The PDK used here is ASAP7 with modified .lib files: the timing, capacitance and power values were changed, while the .lef, .gds and wire RC files are unchanged. All results below are for the modified .lib, and differ from what the original PDK gives.

==> src/rtl/rtlmem_rdstream.sv <==
`default_nettype none
// rtlmem_rdstream: streams a contiguous address range out of a fixed-latency memory
// through a credit-protected output FIFO as a valid/ready/last stream.  rev 1.0
module rtlmem_rdstream #(
  parameter int G_RDADDR  = 10,
  parameter int G_RDWIDTH = 16,
  parameter int G_LATENCY = 2,
  parameter int G_FDEPTH  = 4,
  parameter int G_FADDR   = 2
) (
  input  logic                 rclk,
  input  logic                 rst_n,
  input  logic                 start,
  input  logic [G_RDADDR-1:0]  sbase,
  input  logic [G_RDADDR:0]    slen,
  output logic                 busy,
  output logic                 done,
  output logic                 memre,
  output logic [G_RDADDR-1:0]  memra,
  input  logic [G_RDWIDTH-1:0] memdo,
  output logic [G_RDWIDTH-1:0] odata,
  output logic                 ovalid,
  input  logic                 oready,
  output logic                 olast
);

  localparam int CW = G_FADDR + 2;
  localparam int LW = G_RDADDR + 1;
  localparam logic [CW-1:0] DEPTH_C = CW'(G_FDEPTH);

  typedef enum logic [1:0] {
    IDLE  = 2'd0,
    RUN   = 2'd1,
    DRAIN = 2'd2
  } state_t;

  state_t state, state_nx;

  logic [G_RDADDR-1:0]  addr;
  logic [G_RDADDR-1:0]  last_ra;
  logic [LW-1:0]        remain;
  logic [G_LATENCY-1:0] vld_sr;
  logic [G_LATENCY-1:0] last_sr;
  logic [G_FADDR-1:0]   wptr;
  logic [G_FADDR-1:0]   rptr;
  logic [G_FADDR:0]     occ;
  logic [CW-1:0]        inflight;
  logic [G_RDWIDTH:0]   fifo_mem [G_FDEPTH];
  logic [G_RDWIDTH:0]   head;
  logic                 issue;
  logic                 push;
  logic                 pop;
  logic                 room;
  logic                 head_last;

  always_comb begin
    inflight = '0;
    for (int i = 0; i < G_LATENCY; i++) begin
      inflight = inflight + CW'(vld_sr[i]);
    end
  end

  // Credit: every issued read owns a FIFO slot until it is popped.
  assign room      = (inflight + CW'(occ)) < DEPTH_C;
  assign push      = vld_sr[G_LATENCY-1];
  assign head      = fifo_mem[rptr];
  assign ovalid    = (occ != '0);
  assign pop       = ovalid && oready;
  assign head_last = head[G_RDWIDTH];
  assign odata     = ovalid ? head[G_RDWIDTH-1:0] : '0;
  assign olast     = ovalid && head_last;
  assign busy      = (state != IDLE);
  assign memre     = issue;
  assign memra     = issue ? addr : last_ra;

  always_ff @(posedge rclk) begin
    if (!rst_n) state <= IDLE;
    else        state <= state_nx;
  end

  always_comb begin
    state_nx = state;
    issue    = 1'b0;
    case (state)
      IDLE:  if (start && slen != '0) state_nx = RUN;
      RUN: begin
        if (room) begin
          issue = 1'b1;
          if (remain == LW'(1)) state_nx = DRAIN;
        end
      end
      DRAIN: if (pop && head_last) state_nx = IDLE;
      default: state_nx = IDLE;
    endcase
  end

  always_ff @(posedge rclk) begin
    if (!rst_n) begin
      addr    <= '0;
      last_ra <= '0;
      remain  <= '0;
      vld_sr  <= '0;
      last_sr <= '0;
      wptr    <= '0;
      rptr    <= '0;
      occ     <= '0;
      done    <= 1'b0;
    end else begin
      done <= (state == IDLE && start && slen == '0) ||
              (state == DRAIN && pop && head_last);
      if (state == IDLE && start) begin
        addr   <= sbase;
        remain <= slen;
      end
      if (issue) begin
        addr    <= addr + G_RDADDR'(1);
        remain  <= remain - LW'(1);
        last_ra <= addr;
      end
      vld_sr[0]  <= issue;
      last_sr[0] <= issue && (remain == LW'(1));
      for (int i = 1; i < G_LATENCY; i++) begin
        vld_sr[i]  <= vld_sr[i-1];
        last_sr[i] <= last_sr[i-1];
      end
      if (push) wptr <= wptr + G_FADDR'(1);
      if (pop)  rptr <= rptr + G_FADDR'(1);
      case ({push, pop})
        2'b10:   occ <= occ + (G_FADDR+1)'(1);
        2'b01:   occ <= occ - (G_FADDR+1)'(1);
        default: occ <= occ;
      endcase
    end
  end

  // Storage needs no reset: ovalid gates every read of it.
  always_ff @(posedge rclk) begin
    if (push) fifo_mem[wptr] <= {last_sr[G_LATENCY-1], memdo};
  end

endmodule
`default_nettype wire

==> config.mk <==
export PLATFORM = asap7
export DESIGN_NAME = rtlmem_rdstream
export DESIGN_NICKNAME = d
export VERILOG_FILES = /design/src/rtl/rtlmem_rdstream.sv
export SDC_FILE = /design/constraint.sdc
export NUM_CORES = 1
export LEC_CHECK = 0
export BUFFER_PORTS_ARGS = -buffer_cell BUFx4_ASAP7_75t_R
export CORE_MARGIN = 1.5
export CORE_UTILIZATION = 45
export CORNER = TC
export CTS_BUF_LIST = BUFx16f_ASAP7_75t_R
export DETAILED_ROUTE_END_ITERATION = 12
export GPL_TIMING_DRIVEN = 1
export MAX_ROUTING_LAYER = M5
export PLACE_DENSITY_LB_ADDON = 0.3
export SETUP_SLACK_MARGIN = 5.0
export SLEW_MARGIN = 20
export SYNTH_ARGS = -nofsm -noshare
export SYNTH_HDL_FRONTEND = slang
export SYNTH_SLANG_ARGS = --single-unit
export TC_NLDM_LIB_FILES = /design/modified/asap7sc7p5t_AO_RVT_TT_nldm_211120.lib /design/modified/asap7sc7p5t_INVBUF_RVT_TT_nldm_220122.lib /design/modified/asap7sc7p5t_OA_RVT_TT_nldm_211120.lib /design/modified/asap7sc7p5t_SIMPLE_RVT_TT_nldm_211120.lib /design/modified/asap7sc7p5t_SEQ_RVT_TT_nldm_220123.lib
==> constraint.sdc <==
# times in ps, capacitances in fF
create_clock -name rclk -period 410 [get_ports rclk]
set_input_delay 61.5 -clock rclk [delete_from_list [all_inputs] [get_ports rclk]]
set_output_delay 61.5 -clock rclk [all_outputs]
set_load 2 [all_outputs]
==> asap7_excerpts/config.mk <==
# From asap7/config.mk (excerpt)
# The design's config.mk overrides what is set with ?=.
export DONT_USE_CELLS          = *x1p*_ASAP7* *xp*_ASAP7*
export DONT_USE_CELLS          += SDF* ICG*
export PLACE_DENSITY ?= 0.60
export MIN_ROUTING_LAYER       ?= M2
export MIN_CLK_ROUTING_LAYER   ?= M4
export MAX_ROUTING_LAYER       ?= M7
==> asap7_excerpts/tech.lef <==
# From asap7/lef/asap7_tech_1x_201209.lef (excerpt)
LAYER M1
  TYPE ROUTING ;
  DIRECTION VERTICAL ;
  PITCH 0.036 ;
  WIDTH 0.018 ;
END M1
LAYER M2
  TYPE ROUTING ;
  DIRECTION HORIZONTAL ;
  WIDTH 0.018 ;
  PITCH 0.045 0.036 ;
END M2
LAYER M3
  TYPE ROUTING ;
  DIRECTION VERTICAL ;
  PITCH 0.036 ;
  WIDTH 0.018 ;
END M3
LAYER M4
  TYPE ROUTING ;
  DIRECTION HORIZONTAL ;
  PITCH 0.048 ;
  WIDTH 0.024 ;
END M4
LAYER M5
  TYPE ROUTING ;
  DIRECTION VERTICAL ;
  PITCH 0.048 ;
  WIDTH 0.024 ;
END M5
LAYER M6
  TYPE ROUTING ;
  DIRECTION HORIZONTAL ;
  PITCH 0.064 ;
  WIDTH 0.032 ;
END M6
LAYER M7
  TYPE ROUTING ;
  DIRECTION VERTICAL ;
  PITCH 0.064 ;
  WIDTH 0.032 ;
  TYPE ROUTING ;
  DIRECTION VERTICAL ;
END M7
# From asap7/lef/asap7sc7p5t_28_R_1x_220121a.lef (excerpt)
SITE asap7sc7p5t
  CLASS CORE ;
  SIZE 0.054 BY 0.270 ;
END asap7sc7p5t
==> asap7_excerpts/setRC.tcl <==
# From asap7/setRC.tcl (excerpt)
# kohm/um and fF/um, for estimates until the routed wires are extracted.
set_layer_rc -layer M2 -resistance 4.62311E-02 -capacitance 1.84542E-01
set_layer_rc -layer M3 -resistance 3.63251E-02 -capacitance 1.53955E-01
set_layer_rc -layer M4 -resistance 2.03083E-02 -capacitance 1.89434E-01
set_layer_rc -layer M5 -resistance 1.93005E-02 -capacitance 1.71593E-01
set_layer_rc -layer M6 -resistance 1.18619E-02 -capacitance 1.76146E-01
set_layer_rc -layer M7 -resistance 1.25311E-02 -capacitance 1.47030E-01
set_wire_rc -signal -resistance 3.23151E-02 -capacitance 1.73323E-01
set_wire_rc -clock -resistance 5.13971E-02 -capacitance 1.44549E-01
==> asap7_excerpts/modified/cells.lib <==
/* modified .lib (not the original values) */
/* An excerpt, not the whole library; the values are the modified ones that the flow read. Cells:
   for some kinds of gate, the type with the most total area after synthesis (run 1). It also covers
   part of the worst setup path after layout (run 1). Delay tables are given for some arcs of that
   path, cut to the rows and columns near its slews and loads. Where several tables fit an arc's
   edges, the slowest sets its delay; tables that set no delay on this path are left out. Further
   tables are examples, with their first few index points only. Units and nominal conditions, the
   same in each file, are given once. Other cells, attributes and tables are omitted. */
/* /design/modified/asap7sc7p5t_AO_RVT_TT_nldm_211120.lib (modified) */
library (asap7sc7p5t_AO_RVT_TT_nldm_211120) {
  delay_model : table_lookup;
  capacitive_load_unit (1,ff);
  leakage_power_unit : "1pW";
  time_unit : "1ps";
  voltage_unit : "1V";
  nom_voltage : 0.7;
  lu_table_template (delay_template_7x7_x1) {
    variable_1 : input_net_transition;
    variable_2 : total_output_net_capacitance;
  }
  cell (AO21x1_ASAP7_75t_R) {
    area : 0.08748;
    leakage_power () {
      value : 132.253;
    }
    pin (Y) {
      direction : output;
      function : "(A1 * A2) + (B)";
    }
    pin (A1) {
      direction : input;
      capacitance : 0.589387;
      rise_capacitance : 0.589387;
      fall_capacitance : 0.580328;
    }
    pin (A2) {
      direction : input;
      capacitance : 0.604221;
      rise_capacitance : 0.604221;
      fall_capacitance : 0.603787;
    }
    pin (B) {
      direction : input;
      capacitance : 0.604981;
      rise_capacitance : 0.598381;
      fall_capacitance : 0.604981;
    }
  }
  cell (AOI211x1_ASAP7_75t_R) {
    area : 0.17496;
    pin (Y) {
      direction : output;
      function : "(!A1 * !B * !C) + (!A2 * !B * !C)";
      timing () {
        related_pin : "A2";
        timing_sense : negative_unate;
        timing_type : combinational;
        cell_fall (delay_template_7x7_x1) {
          index_1 ("10, 20, 40, 80");
          index_2 ("0.72, 1.44, 2.88");
          values ( \
            "21.7869, 27.4375, 38.5244", \
            "25.9128, 31.5672, 42.7898", \
            "33.4954, 40.359, 51.6073", \
            "44.5867, 53.2735, 67.4705" \
          );
        }
      }
    }
    pin (A1) {
      direction : input;
      capacitance : 0.870633;
      rise_capacitance : 0.862163;
      fall_capacitance : 0.870633;
    }
    pin (A2) {
      direction : input;
      capacitance : 0.959361;
      rise_capacitance : 0.94263;
      fall_capacitance : 0.959361;
    }
    pin (B) {
      direction : input;
      capacitance : 0.933512;
      rise_capacitance : 0.918981;
      fall_capacitance : 0.933512;
    }
    pin (C) {
      direction : input;
      capacitance : 1.02204;
      rise_capacitance : 1.02204;
      fall_capacitance : 1.02132;
    }
  }
  cell (AOI21x1_ASAP7_75t_R) {
    area : 0.11664;
    pin (Y) {
      direction : output;
      function : "(!A1 * !B) + (!A2 * !B)";
      timing () {
        related_pin : "B";
        timing_sense : negative_unate;
        timing_type : combinational;
        when : "(A1 * !A2)";
        cell_fall (delay_template_7x7_x1) {
          index_1 ("10, 20");
          index_2 ("1.44, 2.88, 5.76");
          values ( \
            "13.5804, 18.5394, 28.0956", \
            "17.7156, 23.0301, 32.6034" \
          );
        }
      }
    }
    pin (A1) {
      direction : input;
      capacitance : 1.17927;
      rise_capacitance : 1.16476;
      fall_capacitance : 1.17927;
    }
    pin (A2) {
      direction : input;
      capacitance : 1.02109;
      rise_capacitance : 1.02109;
      fall_capacitance : 1.02021;
    }
    pin (B) {
      direction : input;
      capacitance : 1.20243;
      rise_capacitance : 1.20243;
      fall_capacitance : 1.20034;
    }
  }
}
/* /design/modified/asap7sc7p5t_INVBUF_RVT_TT_nldm_220122.lib (modified) */
library (asap7sc7p5t_INVBUF_RVT_TT_nldm_211120) {
  lu_table_template (delay_template_7x7_x1) {
    variable_1 : input_net_transition;
    variable_2 : total_output_net_capacitance;
  }
  cell (BUFx2_ASAP7_75t_R) {
    area : 0.0729;
    leakage_power () {
      value : 139.155;
    }
    pin (Y) {
      direction : output;
      function : "A";
    }
    pin (A) {
      direction : input;
      capacitance : 0.683877;
      rise_capacitance : 0.683877;
      fall_capacitance : 0.683814;
    }
  }
  cell (BUFx4f_ASAP7_75t_R) {
    area : 0.11664;
    pin (Y) {
      direction : output;
      function : "A";
      timing () {
        related_pin : "A";
        timing_sense : positive_unate;
        timing_type : combinational;
        cell_fall (delay_template_7x7_x1) {
          index_1 ("10, 20, 40");
          index_2 ("2.88, 5.76, 11.52");
          values ( \
            "20.5303, 23.637, 29.1709", \
            "24.3175, 27.4972, 33.0174", \
            "30.8971, 34.2202, 39.8448" \
          );
        }
      }
    }
    pin (A) {
      direction : input;
      capacitance : 1.28536;
      rise_capacitance : 1.28536;
      fall_capacitance : 1.2848;
    }
  }
  cell (INVx1_ASAP7_75t_R) {
    area : 0.04374;
    leakage_power () {
      value : 31.2069;
    }
    pin (Y) {
      direction : output;
      function : "!A";
    }
    pin (A) {
      direction : input;
      capacitance : 0.626127;
      rise_capacitance : 0.626127;
      fall_capacitance : 0.625843;
    }
  }
  cell (INVx4_ASAP7_75t_R) {
    area : 0.08748;
    pin (Y) {
      direction : output;
      function : "!A";
      timing () {
        related_pin : "A";
        timing_sense : negative_unate;
        timing_type : combinational;
        cell_rise (delay_template_7x7_x1) {
          index_1 ("10, 20, 40");
          index_2 ("2.88, 5.76");
          values ( \
            "9.87835, 13.3371", \
            "13.1471, 17.6405", \
            "17.6576, 23.8437" \
          );
        }
      }
    }
    pin (A) {
      direction : input;
      capacitance : 2.35981;
      rise_capacitance : 2.35946;
      fall_capacitance : 2.35981;
    }
  }
}
/* /design/modified/asap7sc7p5t_OA_RVT_TT_nldm_211120.lib (modified) */
library (asap7sc7p5t_OA_RVT_TT_nldm_211120) {
  lu_table_template (delay_template_7x7_x1) {
    variable_1 : input_net_transition;
    variable_2 : total_output_net_capacitance;
  }
  power_lut_template (power_template_7x7_x1) {
    variable_1 : input_transition_time;
    variable_2 : total_output_net_capacitance;
  }
  cell (OA21x2_ASAP7_75t_R) {
    area : 0.10206;
    leakage_power () {
      value : 140.479;
    }
    pin (Y) {
      direction : output;
      function : "(A1 * B) + (A2 * B)";
      timing () {
        related_pin : "A1";
        timing_sense : positive_unate;
        timing_type : combinational;
        cell_rise (delay_template_7x7_x1) {
          index_1 ("5, 10, 20");
          index_2 ("1.44, 2.88");
          values ( \
            "16.6176, 19.523", \
            "17.8158, 20.7193", \
            "20.4237, 23.2831" \
          );
        }
      }
      internal_power () {
        related_pin : "B";
        when : "(!A1 * A2)";
        rise_power (power_template_7x7_x1) {
          index_1 ("5, 10, 20");
          index_2 ("1.44, 2.88, 5.76");
          values ( \
            "0.33125, 0.347257, 0.363498", \
            "0.324188, 0.339713, 0.356369", \
            "0.316207, 0.323395, 0.341485" \
          );
        }
      }
    }
    pin (A1) {
      direction : input;
      capacitance : 0.587965;
      rise_capacitance : 0.579974;
      fall_capacitance : 0.587965;
    }
    pin (A2) {
      direction : input;
      capacitance : 0.619984;
      rise_capacitance : 0.618959;
      fall_capacitance : 0.619984;
    }
    pin (B) {
      direction : input;
      capacitance : 0.607013;
      rise_capacitance : 0.607013;
      fall_capacitance : 0.599018;
    }
  }
}
/* /design/modified/asap7sc7p5t_SIMPLE_RVT_TT_nldm_211120.lib (modified) */
library (asap7sc7p5t_SIMPLE_RVT_TT_nldm_211120) {
  lu_table_template (delay_template_7x7_x1) {
    variable_1 : input_net_transition;
    variable_2 : total_output_net_capacitance;
  }
  power_lut_template (power_template_7x7_x1) {
    variable_1 : input_transition_time;
    variable_2 : total_output_net_capacitance;
  }
  cell (AND2x2_ASAP7_75t_R) {
    area : 0.08748;
    leakage_power () {
      value : 151.284;
    }
    pin (Y) {
      direction : output;
      function : "(A * B)";
      timing () {
        related_pin : "B";
        timing_sense : positive_unate;
        timing_type : combinational;
        cell_rise (delay_template_7x7_x1) {
          index_1 ("5, 10, 20");
          index_2 ("1.44, 2.88");
          values ( \
            "16.4793, 19.5497", \
            "17.8857, 20.9503", \
            "20.4766, 23.5186" \
          );
        }
      }
    }
    pin (A) {
      direction : input;
      capacitance : 0.497826;
      rise_capacitance : 0.497826;
      fall_capacitance : 0.484206;
    }
    pin (B) {
      direction : input;
      capacitance : 0.542112;
      rise_capacitance : 0.541806;
      fall_capacitance : 0.542112;
    }
  }
  cell (NAND2x1_ASAP7_75t_R) {
    area : 0.08748;
    leakage_power () {
      value : 105.833;
    }
    pin (Y) {
      direction : output;
      function : "(!A) + (!B)";
      timing () {
        related_pin : "A";
        timing_sense : negative_unate;
        timing_type : combinational;
        cell_rise (delay_template_7x7_x1) {
          index_1 ("5, 10");
          index_2 ("0.72, 1.44");
          values ( \
            "12.8676, 16.5432", \
            "14.9947, 18.791" \
          );
        }
      }
      internal_power () {
        related_pin : "B";
        rise_power (power_template_7x7_x1) {
          index_1 ("5, 10, 20");
          index_2 ("0.72, 1.44, 2.88");
          values ( \
            "0.267575, 0.278219, 0.28684", \
            "0.257048, 0.265388, 0.275034", \
            "0.246635, 0.25298, 0.262592" \
          );
        }
      }
    }
    pin (A) {
      direction : input;
      capacitance : 1.02979;
      rise_capacitance : 1.02979;
      fall_capacitance : 0.99213;
    }
    pin (B) {
      direction : input;
      capacitance : 1.02994;
      rise_capacitance : 1.0284;
      fall_capacitance : 1.02994;
    }
  }
  cell (NOR2x1_ASAP7_75t_R) {
    area : 0.08748;
    leakage_power () {
      value : 78.7803;
    }
    pin (Y) {
      direction : output;
      function : "(!A * !B)";
      timing () {
        related_pin : "A";
        timing_sense : negative_unate;
        timing_type : combinational;
        cell_rise (delay_template_7x7_x1) {
          index_1 ("5, 10");
          index_2 ("0.72, 1.44");
          values ( \
            "8.9263, 11.6247", \
            "10.3724, 13.0921" \
          );
        }
      }
    }
    pin (A) {
      direction : input;
      capacitance : 1.24169;
      rise_capacitance : 1.19504;
      fall_capacitance : 1.24169;
    }
    pin (B) {
      direction : input;
      capacitance : 1.2613;
      rise_capacitance : 1.2613;
      fall_capacitance : 1.25824;
    }
  }
  cell (OR3x1_ASAP7_75t_R) {
    area : 0.08748;
    leakage_power () {
      value : 108.665;
    }
    pin (Y) {
      direction : output;
      function : "(A) + (B) + (C)";
    }
    pin (A) {
      direction : input;
      capacitance : 0.585594;
      rise_capacitance : 0.585594;
      fall_capacitance : 0.583518;
    }
    pin (B) {
      direction : input;
      capacitance : 0.547531;
      rise_capacitance : 0.536326;
      fall_capacitance : 0.547531;
    }
    pin (C) {
      direction : input;
      capacitance : 0.547815;
      rise_capacitance : 0.535563;
      fall_capacitance : 0.547815;
    }
  }
  cell (OR5x2_ASAP7_75t_R) {
    area : 0.13122;
    pin (Y) {
      direction : output;
      function : "(A) + (B) + (C) + (D) + (E)";
      timing () {
        related_pin : "A";
        timing_sense : positive_unate;
        timing_type : combinational;
        cell_fall (delay_template_7x7_x1) {
          index_1 ("20, 40, 80, 160");
          index_2 ("2.88, 5.76");
          values ( \
            "65.7748, 75.4449", \
            "71.6073, 81.2827", \
            "84.4249, 94.1271", \
            "103.797, 113.585" \
          );
        }
      }
    }
    pin (A) {
      direction : input;
      capacitance : 0.511934;
      rise_capacitance : 0.511934;
      fall_capacitance : 0.509811;
    }
    pin (B) {
      direction : input;
      capacitance : 0.464783;
      rise_capacitance : 0.453312;
      fall_capacitance : 0.464783;
    }
    pin (C) {
      direction : input;
      capacitance : 0.462958;
      rise_capacitance : 0.451285;
      fall_capacitance : 0.462958;
    }
    pin (D) {
      direction : input;
      capacitance : 0.46446;
      rise_capacitance : 0.451993;
      fall_capacitance : 0.46446;
    }
    pin (E) {
      direction : input;
      capacitance : 0.501131;
      rise_capacitance : 0.487776;
      fall_capacitance : 0.501131;
    }
  }
  cell (XOR2x2_ASAP7_75t_R) {
    area : 0.16038;
    leakage_power () {
      value : 131.612;
    }
    pin (Y) {
      direction : output;
      function : "(A * !B) + (!A * B)";
      timing () {
        related_pin : "A";
        timing_sense : positive_unate;
        timing_type : combinational;
        when : "!B";
        cell_rise (delay_template_7x7_x1) {
          index_1 ("5, 10, 20");
          index_2 ("1.44, 2.88");
          values ( \
            "21.2775, 24.8861", \
            "22.3918, 25.9979", \
            "24.4578, 28.0471" \
          );
        }
      }
    }
    pin (A) {
      direction : input;
      capacitance : 0.782711;
      rise_capacitance : 0.713275;
      fall_capacitance : 0.782711;
    }
    pin (B) {
      direction : input;
      capacitance : 0.826226;
      rise_capacitance : 0.826226;
      fall_capacitance : 0.819686;
    }
  }
}
/* /design/modified/asap7sc7p5t_SEQ_RVT_TT_nldm_220123.lib (modified) */
library (asap7sc7p5t_SEQ_RVT_TT_nldm_220123) {
  lu_table_template (delay_template_7x7) {
    variable_1 : input_net_transition;
    variable_2 : total_output_net_capacitance;
  }
  power_lut_template (passive_power_template_7x1) {
    variable_1 : input_transition_time;
  }
  cell (DFFHQNx1_ASAP7_75t_R) {
    area : 0.2916;
    leakage_power () {
      value : 158.519;
    }
    pin (QN) {
      direction : output;
      function : "IQN";
      timing () {
        related_pin : "CLK";
        timing_sense : non_unate;
        timing_type : rising_edge;
        cell_rise (delay_template_7x7) {
          index_1 ("5, 10, 20");
          index_2 ("1.44, 2.88, 5.76");
          values ( \
            "43.9947, 50.7407, 62.0521", \
            "45.4662, 52.2136, 63.5236", \
            "48.237, 54.9836, 66.2945" \
          );
        }
      }
    }
    pin (CLK) {
      direction : input;
      capacitance : 0.417768;
      rise_capacitance : 0.417531;
      fall_capacitance : 0.417768;
      internal_power () {
        when : "(!D * !QN)";
        fall_power (passive_power_template_7x1) {
          index_1 ("5, 10, 20");
          values ( \
            "1.08455, 1.07807, 1.06692" \
          );
        }
      }
    }
    pin (D) {
      direction : input;
      capacitance : 0.491763;
      rise_capacitance : 0.491763;
      fall_capacitance : 0.489021;
    }
    ff (IQN,IQNN) {
      clocked_on : "CLK";
      next_state : "!D";
    }
  }
}
The following results are with the modified .lib, not the original.
The excerpt's cells in the synthesized netlist (run 1)
instances and area
  library cell                   number  total area (µm²)
  DFFHQNx1                       115     33.534
  OA21x2                         60      6.124
  NAND2x1                        65      5.686
  AO21x1                         55      4.811
  NOR2x1                         54      4.724
  BUFx2                          38      2.770
  AND2x2                         31      2.712
  INVx1                          61      2.668
  AOI21x1                        19      2.216
  AOI211x1                       5       0.875
  OR3x1                          7       0.612
  XOR2x2                         3       0.481
  types not in the excerpt (21)  110     12.728
  all cells                      623     79.942

Worst setup path after layout (run 1), arc by arc
Loads are pin plus wire capacitance. Wire resistance can move a delay away from a plain table lookup.

start of the path
  path type = flip-flop to output port
  clock arrival at the launching flip-flop = 66.7 ps

arcs
  library cell  timing arc  transitions   wire delay to the input (ps)  input transition (ps)  load capacitance (fF)  cell delay (ps)  output arrival (ps)
  DFFHQNx1      CLK -> QN   rise -> rise  0.0                           11.4                   3.46                   54.8             121.5
  AOI211x1      A2 -> Y     rise -> fall  0.2                           36.3                   1.39                   38.2             159.9
  OR5x2         A -> Y      fall -> fall  0.2                           43.4                   4.13                   76.8             236.9
  BUFx3         A -> Y      fall -> fall  0.2                           36.8                   3.86                   32.5             269.6
  INVx4         A -> Y      fall -> rise  0.5                           15.5                   5.45                   15.0             285.1
  AND2x2        B -> Y      rise -> rise  0.6                           19.2                   1.28                   19.9             305.6
  AOI21x1       B -> Y      rise -> fall  0.1                           10.2                   2.06                   15.7             321.4
  BUFx4f        A -> Y      fall -> fall  0.2                           26.5                   2.17                   25.6             347.2

at the end point
  arrival = 347.4 ps
  required time = 348.5 ps
  path slack = 1.1 ps

The following results are with the modified .lib, not the original.
==> impl_metrics.tcl, run 1 <==
set metrics [dict create \
    outcome "completed" \
    stdcell_area_sq_um 95.72 \
    cts_tree "built" \
    finish.utilization_pct 55.60 \
    synth_top_flop_cell "DFFHQNx1_ASAP7_75t_R" \
    worstReg2RegStart "occ[0]$_SDFFE_PN0P_" \
    dpl_cell_area_sq_um 87.55 \
    setup_total_negative_slack_ps 0 \
    cts_buffer_depth 2 \
    hold-path-endpoint "fifo_mem[3][5]$_DFFE_PP_" \
    hold_path_depth 2 \
    chipHeight_microns 16.33 \
    synth_area_leader "DFFHQNx1_ASAP7_75t_R" \
    netlist-cell-type-count 33 \
    worst-r2r-cell-count 8 \
    drc 0 \
    worstHoldPathType "in -> reg" \
    core.rowCount 48 \
    finalMaxSlewViolations 0 \
    clock_latency_ps 68 \
    grt_pass1_vias 5283 \
    routabilityCongestion 0.5893 \
    crit_fanout 6 \
    timing_worst_setup_path_type "reg -> out" \
    cts_hold_buffers 0 \
    critPathCaptureType "output port" \
    drt_total_wl_microns 1509 \
    route.m3.wl_microns 725 \
    syn2layout_area_growth_pct 19.73 \
    syn-cell-area_sq_um 79.94 \
    starting_utilization_of_the_core_area_pct 46.43 \
    power.density_cell_area_nw_per_um2 19450 \
    fin_worst_skew_ps 6.458 \
    routed-via-count 5466 \
    timing.hold.worst.start "memdo[5]" \
    synthesis.yosys.warnings 1 \
    global_route.usage.total_pct 9.205 \
    cpMaxStageDelayCell "OR5x2_ASAP7_75t_R" \
    p_total_mw 1.862 \
    placeableCoreArea_sq_um 172.2 \
    timing.critical_path.arrival_ps 347 \
    ir_drop_v 0.005007 \
    max-slew-margin-rel_pct 52.28 \
    final_cell_mix "DFFHQNx1_ASAP7_75t_R (112), NAND2x1_ASAP7_75t_R (65), BUFx4_ASAP7_75t_R (64)" \
    grt_setup_unrepaired "yes" \
    cp.buffers_inverters 3 \
    wire_length_of_the_first_global_routing_pass_microns 2439 \
    synth.top_cells.by_area "DFFHQNx1_ASAP7_75t_R (42%), OA21x2_ASAP7_75t_R (7.7%), NAND2x1_ASAP7_75t_R (7.1%)" \
    postRouteAntennaNets 0 \
    worstMarginPinSlew_ps 152.7 \
    crit_path_cell_trace "AOI211x1, OR5x2, BUFx3, INVx4, AND2x2, AOI21x1, BUFx4f" \
    synth_top_area_share_pct 41.95 \
    detail_route.wirelength.m2_microns 584 \
    cap_viol_max_count 0 \
    max_freq_ghz 2.446 \
    dp_hpwl_microns 995.9 \
    root_buffer "BUFx16f_ASAP7_75t_R" \
    r2r_end "remain[6]$_SDFFE_PN0P_" \
    die_area_sq_um 266.6 \
    r2r_setup_slack_ps 29 \
    worst_ep_required_time_ps 349 \
    htree_levels 4 \
    routedWlPerCell_microns 1.884 \
    setup-violations-final 0 \
    via_per_inst 6.824 \
    layout_commonest_cell "DFFHQNx1_ASAP7_75t_R" \
    synth_nets 664 \
    design.portCount 72 \
    fin_crit_ps 408.9 \
    port_buffers 71 \
    postSynthRegisterBits 115 \
    drive_gt1_share_pct 38.44 \
    tritoncts.num_buffers 17 \
    cts_sinks 115 \
    power.static_leakage_nw 83.60 \
    worst_path_dominant_cell_family "simple AND/OR/NAND/NOR gates" \
    timing.critical_path.from_type "flop" \
    grt_max_degree 67 \
    asyncSetResetFlopFracSynth_pct 0 \
    antenna_cells 0 \
    netlist_instances 623 \
    drt-pass1-iter-count 4 \
    syn_avg_cell_area_sq_um 0.1283 \
    max_stage_delay_ps 77 \
    final_net_count 733 \
    die_width_microns 16.33 \
    final_hold_violation_count 0 \
    routed-wl-m4_microns 137 \
    synth-seq-area-share_pct 41.95 \
    final_cycle_share_pct 99.73 \
    clk_transition_reported_paths_ps 12 \
    globalRouteOverflowTotal 0 \
    initialDrtViolationCount 196 \
]
## cells in the mapped netlist (all sizes together), types with 3 or more instances
library cell,count
DFFHQN,115
NAND2,66
INV,62
OA21,60
AO21,55
NOR2,54
BUF,45
OA211,38
AND2,31
AOI21,19
AND3,17
AO32,10
OR3,7
AND4,6
AOI211,5
OR2,5
OR4,5
OAI21,4
AO22,3
OR5,3
XOR2,3
## metrics by stage
step	hold WS (ps)	cells	setup slack (ps)
final	25.59	801	1.089
after global routing	24.51	801	-12.67
after CTS	22.81	801	-0.9683
after detailed placement	53.74	759	19.17
after global placement	53.78	759	23.64
after floorplan	53.17	623	87.30
## cell families after synthesis
logic type	synth area share (%)
xor+xnor	1.003
simple gates	22.51
flops	41.95
buf+inv	8.262
compound gates	26.28
## how the worst max path moves through the flow
stage | startpoint | to | slack (ps) | depth (start not counted)
2_1_floorplan | occ[0]$_SDFFE_PN0P_ | memra[8] | 87 | 7
3_3_place_gp | vld_sr[1]$_SDFF_PN0_ | memra[9] | 24 | 6
3_5_place_dp | vld_sr[1]$_SDFF_PN0_ | memra[8] | 19 | 6
4_1_cts | occ[0]$_SDFFE_PN0P_ | memra[7] | -1 | 7
5_1_grt | occ[0]$_SDFFE_PN0P_ | memra[7] | -13 | 7
6_report | occ[0]$_SDFFE_PN0P_ | memra[7] | 1 | 7
## report_power, final
group          leakage (nW)  switching (mW)  internal (mW)
Sequential             17.8          0.0460          0.792
Combinational          56.3           0.156          0.308
Clock                  9.56           0.171          0.389
## timing repair
| action | in CTS | in global routing |
|---|---|---|
| endpoints found under the setup margin | 11 | 10 |
| pin swaps | 1 | 0 |
| gates cloned | 3 | 0 |
| setup buffers | 7 | 0 |
| resized for setup | 19 | 12 |
## registers in the layout, summed over array words and instances, names as in the netlist, 3 cells and up, named ones only
signal	flops
addr	10
occ	3
last_ra	10
remain	11
fifo_mem	68
## routing by layer
| metal | part of all wire [%] | global-route usage (%) |
|---|---|---|
| M5 | 4.0 | 2.763 |
| M6 | 0 | - |
| M4 | 9.1 | 2.569 |
| M7 | 0 | - |
| M3 | 48 | 13.98 |
| M2 | 39 | 15.21 |
## area by class of cell
class                           instances  area, sq um
Clock inverter                         15        1.079
Multi-Input combinational cell        401        40.23
Timing Repair inverter                  2       0.1750
Clock buffer                           17        5.453
Timing Repair Buffer                   93        9.594
Sequential cell                       115        33.58
Inverter                               62        2.814
Fill cell                             836        76.44
Tap cell                               96        2.799
Note: power is estimated with default switching activity, not from simulation.
==> run 2, diff against run 1 <==
Settings changed: CORE_ASPECT_RATIO set to 0.5, SLEW_MARGIN 20 to unset.
The following results are with the modified .lib, not the original.
==> run 2 against run 1 <==
  * Sequential cell count stayed put
  * Worst setup slack lost 0.94 ps
  * Sequential share of layout area is 0.21 points higher
  * Clock skew grew 0.56 ps
  * Critical path type unchanged
==> impl_metrics.tcl, run 2 (synthesis gave the netlist of run 1 again) <==
set metrics [dict create \
    register_with_the_most_flip_flops "fifo_mem" \
    worst_path_dominant_cell_family "buffers and inverters" \
    syn2layout_area_growth_pct 18.99 \
    drive_gt1_share_pct 38.49 \
    chipHeight_microns 12.43 \
    routed-wl-m4_microns 119 \
    timing.hold.worst.start "memdo[5]" \
    max_stage_delay_ps 82 \
    outcome "completed" \
    wire_length_of_the_first_global_routing_pass_microns 2449 \
    power.density_cell_area_nw_per_um2 19740 \
    drt_total_wl_microns 1486 \
    final_cycle_share_pct 99.96 \
    routed-via-count 5430 \
    grt_max_degree 47 \
    cts_buffer_depth 2 \
    critPathCaptureType "output port" \
    route.m3.wl_microns 631 \
    die_width_microns 21.85 \
    p_total_mw 1.878 \
    placeableCoreArea_sq_um 172.5 \
    htree_levels 4 \
    postRouteAntennaNets 0 \
    final_hold_violation_count 0 \
    clk_transition_reported_paths_ps 12 \
    port_buffers 71 \
    hold-path-endpoint "fifo_mem[3][5]$_DFFE_PP_" \
    timing_worst_setup_path_type "reg -> out" \
    finalMaxSlewViolations 0 \
    ir_drop_v 0.006987 \
    worst_ep_required_time_ps 349 \
    hold_path_depth 2 \
    final.hold.worst_slack_ps 25.70 \
    via_per_inst 7.034 \
    setup-violations-final 0 \
    layout_commonest_cell "DFFHQNx1_ASAP7_75t_R" \
    drt-pass1-iter-count 4 \
    root_buffer "BUFx16f_ASAP7_75t_R" \
    area_taken_by_multi_input_logic_gates_sq_um 39.99 \
    crit_fanout 7 \
    grt_pass1_vias 5029 \
    crit_path_cell_trace "AOI211x1, OR5x2, BUFx6f, INVx5, BUFx3, BUFx4" \
    cts_tree "built" \
    fin_worst_skew_ps 7.017 \
    timing.critical_path.arrival_ps 348 \
    global_route.usage.total_pct 9.067 \
    dp_hpwl_microns 951.8 \
    routabilityCongestion 0.5616 \
    max_freq_ghz 2.440 \
    tritoncts.num_buffers 17 \
    die_area_sq_um 271.5 \
    cp.buffers_inverters 4 \
    core.rowCount 34 \
    globalRouteOverflowTotal 0 \
    worstHoldPathType "in -> reg" \
    antenna_cells 0 \
    timing.critical_path.from_type "flop" \
    layout.filler_cells 881 \
    seqCellArea_sq_um 33.56 \
    worst-r2r-cell-count 8 \
    r2r_setup_slack_ps 27 \
    clock_latency_ps 69 \
    cts_sinks 115 \
    worstReg2RegStart "vld_sr[1]$_SDFF_PN0_" \
    cap_viol_max_count 0 \
    worstMarginPinSlew_ps 137.9 \
    starting_utilization_of_the_core_area_pct 46.34 \
    largest_reg_flops 68 \
    max-slew-margin-rel_pct 56.92 \
    power.static_leakage_nw 83.97 \
    largestRegisters "fifo_mem x68, remain x11" \
    cpMaxStageDelayCell "OR5x2_ASAP7_75t_R" \
    grt_setup_unrepaired "yes" \
    initialDrtViolationCount 128 \
    design.portCount 72 \
    r2r_end "addr[5]$_SDFFE_PN0P_" \
    detail_route.wirelength.m2_microns 690 \
    final_cell_mix "DFFHQNx1_ASAP7_75t_R (113), NAND2x1_ASAP7_75t_R (65), BUFx4_ASAP7_75t_R (62)" \
    routedWlPerCell_microns 1.925 \
    drc 0 \
    fin_crit_ps 409.9 \
    final_net_count 732 \
]
-- run 2: changes by cell type in the layout (fill, tap and decap cells not counted), sizes merged --
cell,previous run,this run
BUF,110,109
-- run 2: stage by stage --
stage / utilization (%) / std cells / instance area, sq um / TNS [ps] / worst slack [ps]
6_report: 55.14 / 772 / 95.12 / 0 / 0.1497
5_1_grt: 55.14 / 772 / 95.12 / -73.11 / -8.544
4_1_cts: 54.78 / 769 / 94.51 / -12.76 / -3.162
3_5_place_dp: 50.25 / 729 / 86.68 / 0 / 27.85
3_3_place_gp: 50.25 / 729 / 86.68 / 0 / 29.66
2_1_floorplan: - / 623 / 79.94 / 0 / 87.30
-- run 2: where the power goes --
part / switching (mW) / internal [mW]
registers: 0.0456 / 0.791
logic: 0.156 / 0.310
clock network: 0.182 / 0.393
-- run 2: area by class of cell --
cell class,instances,area share [%]
Clock inverter,15,1.303
Timing Repair inverter,2,0.1993
Inverter,62,2.958
Clock buffer,17,5.733
Multi-Input combinational cell,401,42.04
Sequential cell,115,35.29
Timing Repair Buffer,92,10.39
Tap cell,68,2.085
-- run 2: worst max path at each step --
| stage | startpoint | endpoint | slack, ps | cells past startpoint |
|---|---|---|---|---|
| after CTS | occ[0]$_SDFFE_PN0P_ | memra[3] | -3 | 7 |
| after floorplan | occ[0]$_SDFFE_PN0P_ | memra[8] | 87 | 7 |
| after global routing | vld_sr[1]$_SDFF_PN0_ | memra[6] | -9 | 7 |
| final | vld_sr[1]$_SDFF_PN0_ | memre | 0.1 | 6 |
| after detailed placement | occ[1]$_SDFFE_PN0P_ | memra[9] | 28 | 6 |
| after global placement | occ[1]$_SDFFE_PN0P_ | memra[9] | 30 | 6 |
-- run 2: what timing repair did --
action                                  in CTS  in global routing
cloned                                       4                  0
pin swaps                                    2                  4
endpoints found under the setup margin      10                 11
setup buffers                                4                  3
hold buffers                                 0                  0
resized for setup                           17                 12
-- run 2: worst register-to-register path, stage by stage (launching register included) --
cell and delay, ps:
DFFHQNx1_ASAP7_75t_R 52, AOI211x1_ASAP7_75t_R 35, OR5x2_ASAP7_75t_R 82, BUFx6f_ASAP7_75t_R 33
BUFx3_ASAP7_75t_R 26, BUFx4_ASAP7_75t_R 39, NAND2x2_ASAP7_75t_R 54, AOI21x1_ASAP7_75t_R 32
OA21x2_ASAP7_75t_R 24
-- run 2: metal layers --
metal,part of all wire (%),vias to the layer above,global-route usage (%)
M4,8.0,53,2.735
M5,2.9,0,2.200
M6,0,0,-
M3,42,242,11.95
M2,46,2895,17.30
M7,0,-,-
M1,-,2240,-
==> run 3, diff against run 2 <==
Settings changed: CAP_MARGIN set to 10, CORE_ASPECT_RATIO 0.5 to 1.5.
The following results are with the modified .lib, not the original.
==> run 3 against run 2 <==
  * Global-route usage up 0.18 points
  * Worst setup slack better by 3.1 ps
  * Clock power is 6.8% lower
  * First-iteration DRC count is 51% lower
  * Clock skew barely moved
  * Design area rose by 0.83%
  * Sequential cell count stayed put
  * Cell count up 6.2%
  * Critical endpoint is now memra[0]
==> impl_metrics.tcl, run 3 (synthesis gave the netlist of run 1 again) <==
set metrics [dict create \
    hold-path-endpoint "fifo_mem[3][12]$_DFFE_PP_" \
    power.static_leakage_nw 82.97 \
    largestRegisters "fifo_mem x68, remain x11" \
    grt_pass1_vias 5436 \
    routabilityCongestion 0.5478 \
    area_taken_by_multi_input_logic_gates_sq_um 39.99 \
    routed-via-count 5457 \
    grt_max_degree 47 \
    cts_sinks 115 \
    cap_viol_max_count 0 \
    design.portCount 72 \
    hold_path_depth 2 \
    drc 0 \
    placeableCoreArea_sq_um 175.8 \
    ir_drop_v 0.01085 \
    globalRouteOverflowTotal 0 \
    starting_utilization_of_the_core_area_pct 45.46 \
    max-slew-margin-rel_pct 53.70 \
    global_route.usage.total_pct 9.251 \
    die_area_sq_um 268.2 \
    drt_total_wl_microns 1535 \
    tritoncts.num_buffers 17 \
    seqCellArea_sq_um 33.56 \
    detail_route.wirelength.m2_microns 581 \
    final.hold.worst_slack_ps 27.28 \
    worstHoldPathType "in -> reg" \
    routed-wl-m4_microns 97 \
    max_freq_ghz 2.458 \
    final_hold_violation_count 0 \
    setup_total_negative_slack_ps 0 \
    setup-violations-final 0 \
    final_cycle_share_pct 99.22 \
    worst_ep_required_time_ps 349 \
    syn2layout_area_growth_pct 19.97 \
    die_width_microns 13.88 \
    r2r_setup_slack_ps 50 \
    dpl_worst_slack_ps 30.01 \
    antenna_cells 0 \
    largest_reg_flops 68 \
    grt_setup_unrepaired "yes" \
    fin_crit_ps 406.8 \
    finalMaxSlewViolations 0 \
    root_buffer "BUFx16f_ASAP7_75t_R" \
    routedWlPerCell_microns 1.872 \
    initialDrtViolationCount 63 \
    cts_hold_buffers 0 \
    power.density_cell_area_nw_per_um2 19190 \
    timing.critical_path.from_type "flop" \
    port_buffers 71 \
    cts_tree "built" \
    crit_fanout 6 \
    fin_worst_skew_ps 6.995 \
    final_cell_mix "DFFHQNx1_ASAP7_75t_R (113), INVx1_ASAP7_75t_R (66), NAND2x1_ASAP7_75t_R (63)" \
    chipHeight_microns 19.32 \
    core.rowCount 60 \
    worstReg2RegStart "vld_sr[1]$_SDFF_PN0_" \
    drive_gt1_share_pct 37.71 \
    cts_buffer_depth 2 \
    route.m3.wl_microns 812 \
    htree_levels 4 \
    dp_hpwl_microns 1033 \
    critPathCaptureType "output port" \
    wire_length_of_the_first_global_routing_pass_microns 2498 \
    register_with_the_most_flip_flops "fifo_mem" \
    worstMarginPinSlew_ps 148.2 \
    layout.filler_cells 883 \
    layoutNonFillerInstCount 820 \
    final_net_count 731 \
    layout_commonest_cell "DFFHQNx1_ASAP7_75t_R" \
    timing.critical_path.arrival_ps 345 \
    clk_transition_reported_paths_ps 11 \
    timing.hold.worst.start "memdo[12]" \
    r2r_end "addr[2]$_SDFFE_PN0P_" \
    outcome "completed" \
    numPlacedInstances 782 \
    via_per_inst 6.655 \
    clock_latency_ps 68 \
    least_setup_slack_across_all_paths_after_layout_ps 3.217 \
    finish.utilization_pct 54.54 \
    postRouteAntennaNets 0 \
    timing_worst_setup_path_type "reg -> out" \
    worst-r2r-cell-count 9 \
    drt-pass1-iter-count 2 \
]
run 3: cell count changes in the layout (fill, tap and decap cells not counted), moves of 2 or more:
cell / previous run / this run
INVx2_ASAP7_75t_R: 2 / 6
BUFx4f_ASAP7_75t_R: 5 / 7
INVx3_ASAP7_75t_R: 4 / 1
BUFx6f_ASAP7_75t_R: 7 / 5
AND2x2_ASAP7_75t_R: 28 / 30
INVx1_ASAP7_75t_R: 61 / 66
AND2x4_ASAP7_75t_R: 3 / 1
NAND2x2_ASAP7_75t_R: 1 / 3
NAND2x1_ASAP7_75t_R: 65 / 63
INVx5_ASAP7_75t_R: 4 / 0
BUFx5_ASAP7_75t_R: 3 / 1
INVx4_ASAP7_75t_R: 7 / 1
run 3: final cells by class:
type | instances | area share (%)
Sequential cell | 115 | 35.00
Clock inverter | 12 | 0.6689
Timing Repair inverter | 2 | 0.2128
Inverter | 62 | 2.934
Clock buffer | 17 | 5.686
Tap cell | 120 | 3.649
Multi-Input combinational cell | 401 | 41.70
Timing Repair Buffer | 91 | 10.16
run 3: routing by layer:
metal | global-route usage [%] | part of all wire, %
M2 | 14.31 | 38
M5 | 2.121 | 2.9
M6 | - | 0
M7 | - | 0
M4 | 2.438 | 6.3
M3 | 15.52 | 53
run 3: worst max path at each step:
stage                          from  endpoint  slack (ps)  cells after the start
2_1_floorplan   occ[0]$_SDFFE_PN0P_  memra[8]          87                      7
3_3_place_gp    occ[1]$_SDFFE_PN0P_  memra[0]          36                      6
3_5_place_dp    occ[1]$_SDFFE_PN0P_  memra[0]          30                      6
4_1_cts        vld_sr[1]$_SDFF_PN0_  memra[0]           3                      8
5_1_grt         occ[0]$_SDFFE_PN0P_  memra[0]          -9                      7
6_report       vld_sr[1]$_SDFF_PN0_  memra[0]           3                      8
run 3: repair_timing:
item,4_1_cts,5_1_grt
endpoints found under the setup margin,11,10
endpoints found under the hold margin,0,0
pin swaps,3,5
resized for setup,22,4
gates cloned,3,0
setup buffers,6,0
run 3: metrics by stage:
step | power [mW] | area (sq um)
after floorplan | 1.213 | 79.94
after global placement | 1.295 | 88.17
after detailed placement | 1.299 | 88.17
after CTS | 1.844 | 95.79
after global routing | 1.877 | 95.91
final | 1.840 | 95.91
run 3: power breakdown:
group	internal (mW)	total [mW]	switching, mW
clock	0.381	0.537	0.155
combinational	0.306	0.464	0.158
sequential	0.792	0.839	0.0471
run 3: critical path, stage by stage, from the launching register on:
cell	delay [ps]
DFFHQNx1_ASAP7_75t_R	49
BUFx3_ASAP7_75t_R	25
NOR3x1_ASAP7_75t_R	13
OR5x2_ASAP7_75t_R	71
BUFx6f_ASAP7_75t_R	32
INVx8_ASAP7_75t_R	15
AND2x2_ASAP7_75t_R	23
AOI21x1_ASAP7_75t_R	19
BUFx4f_ASAP7_75t_R	26
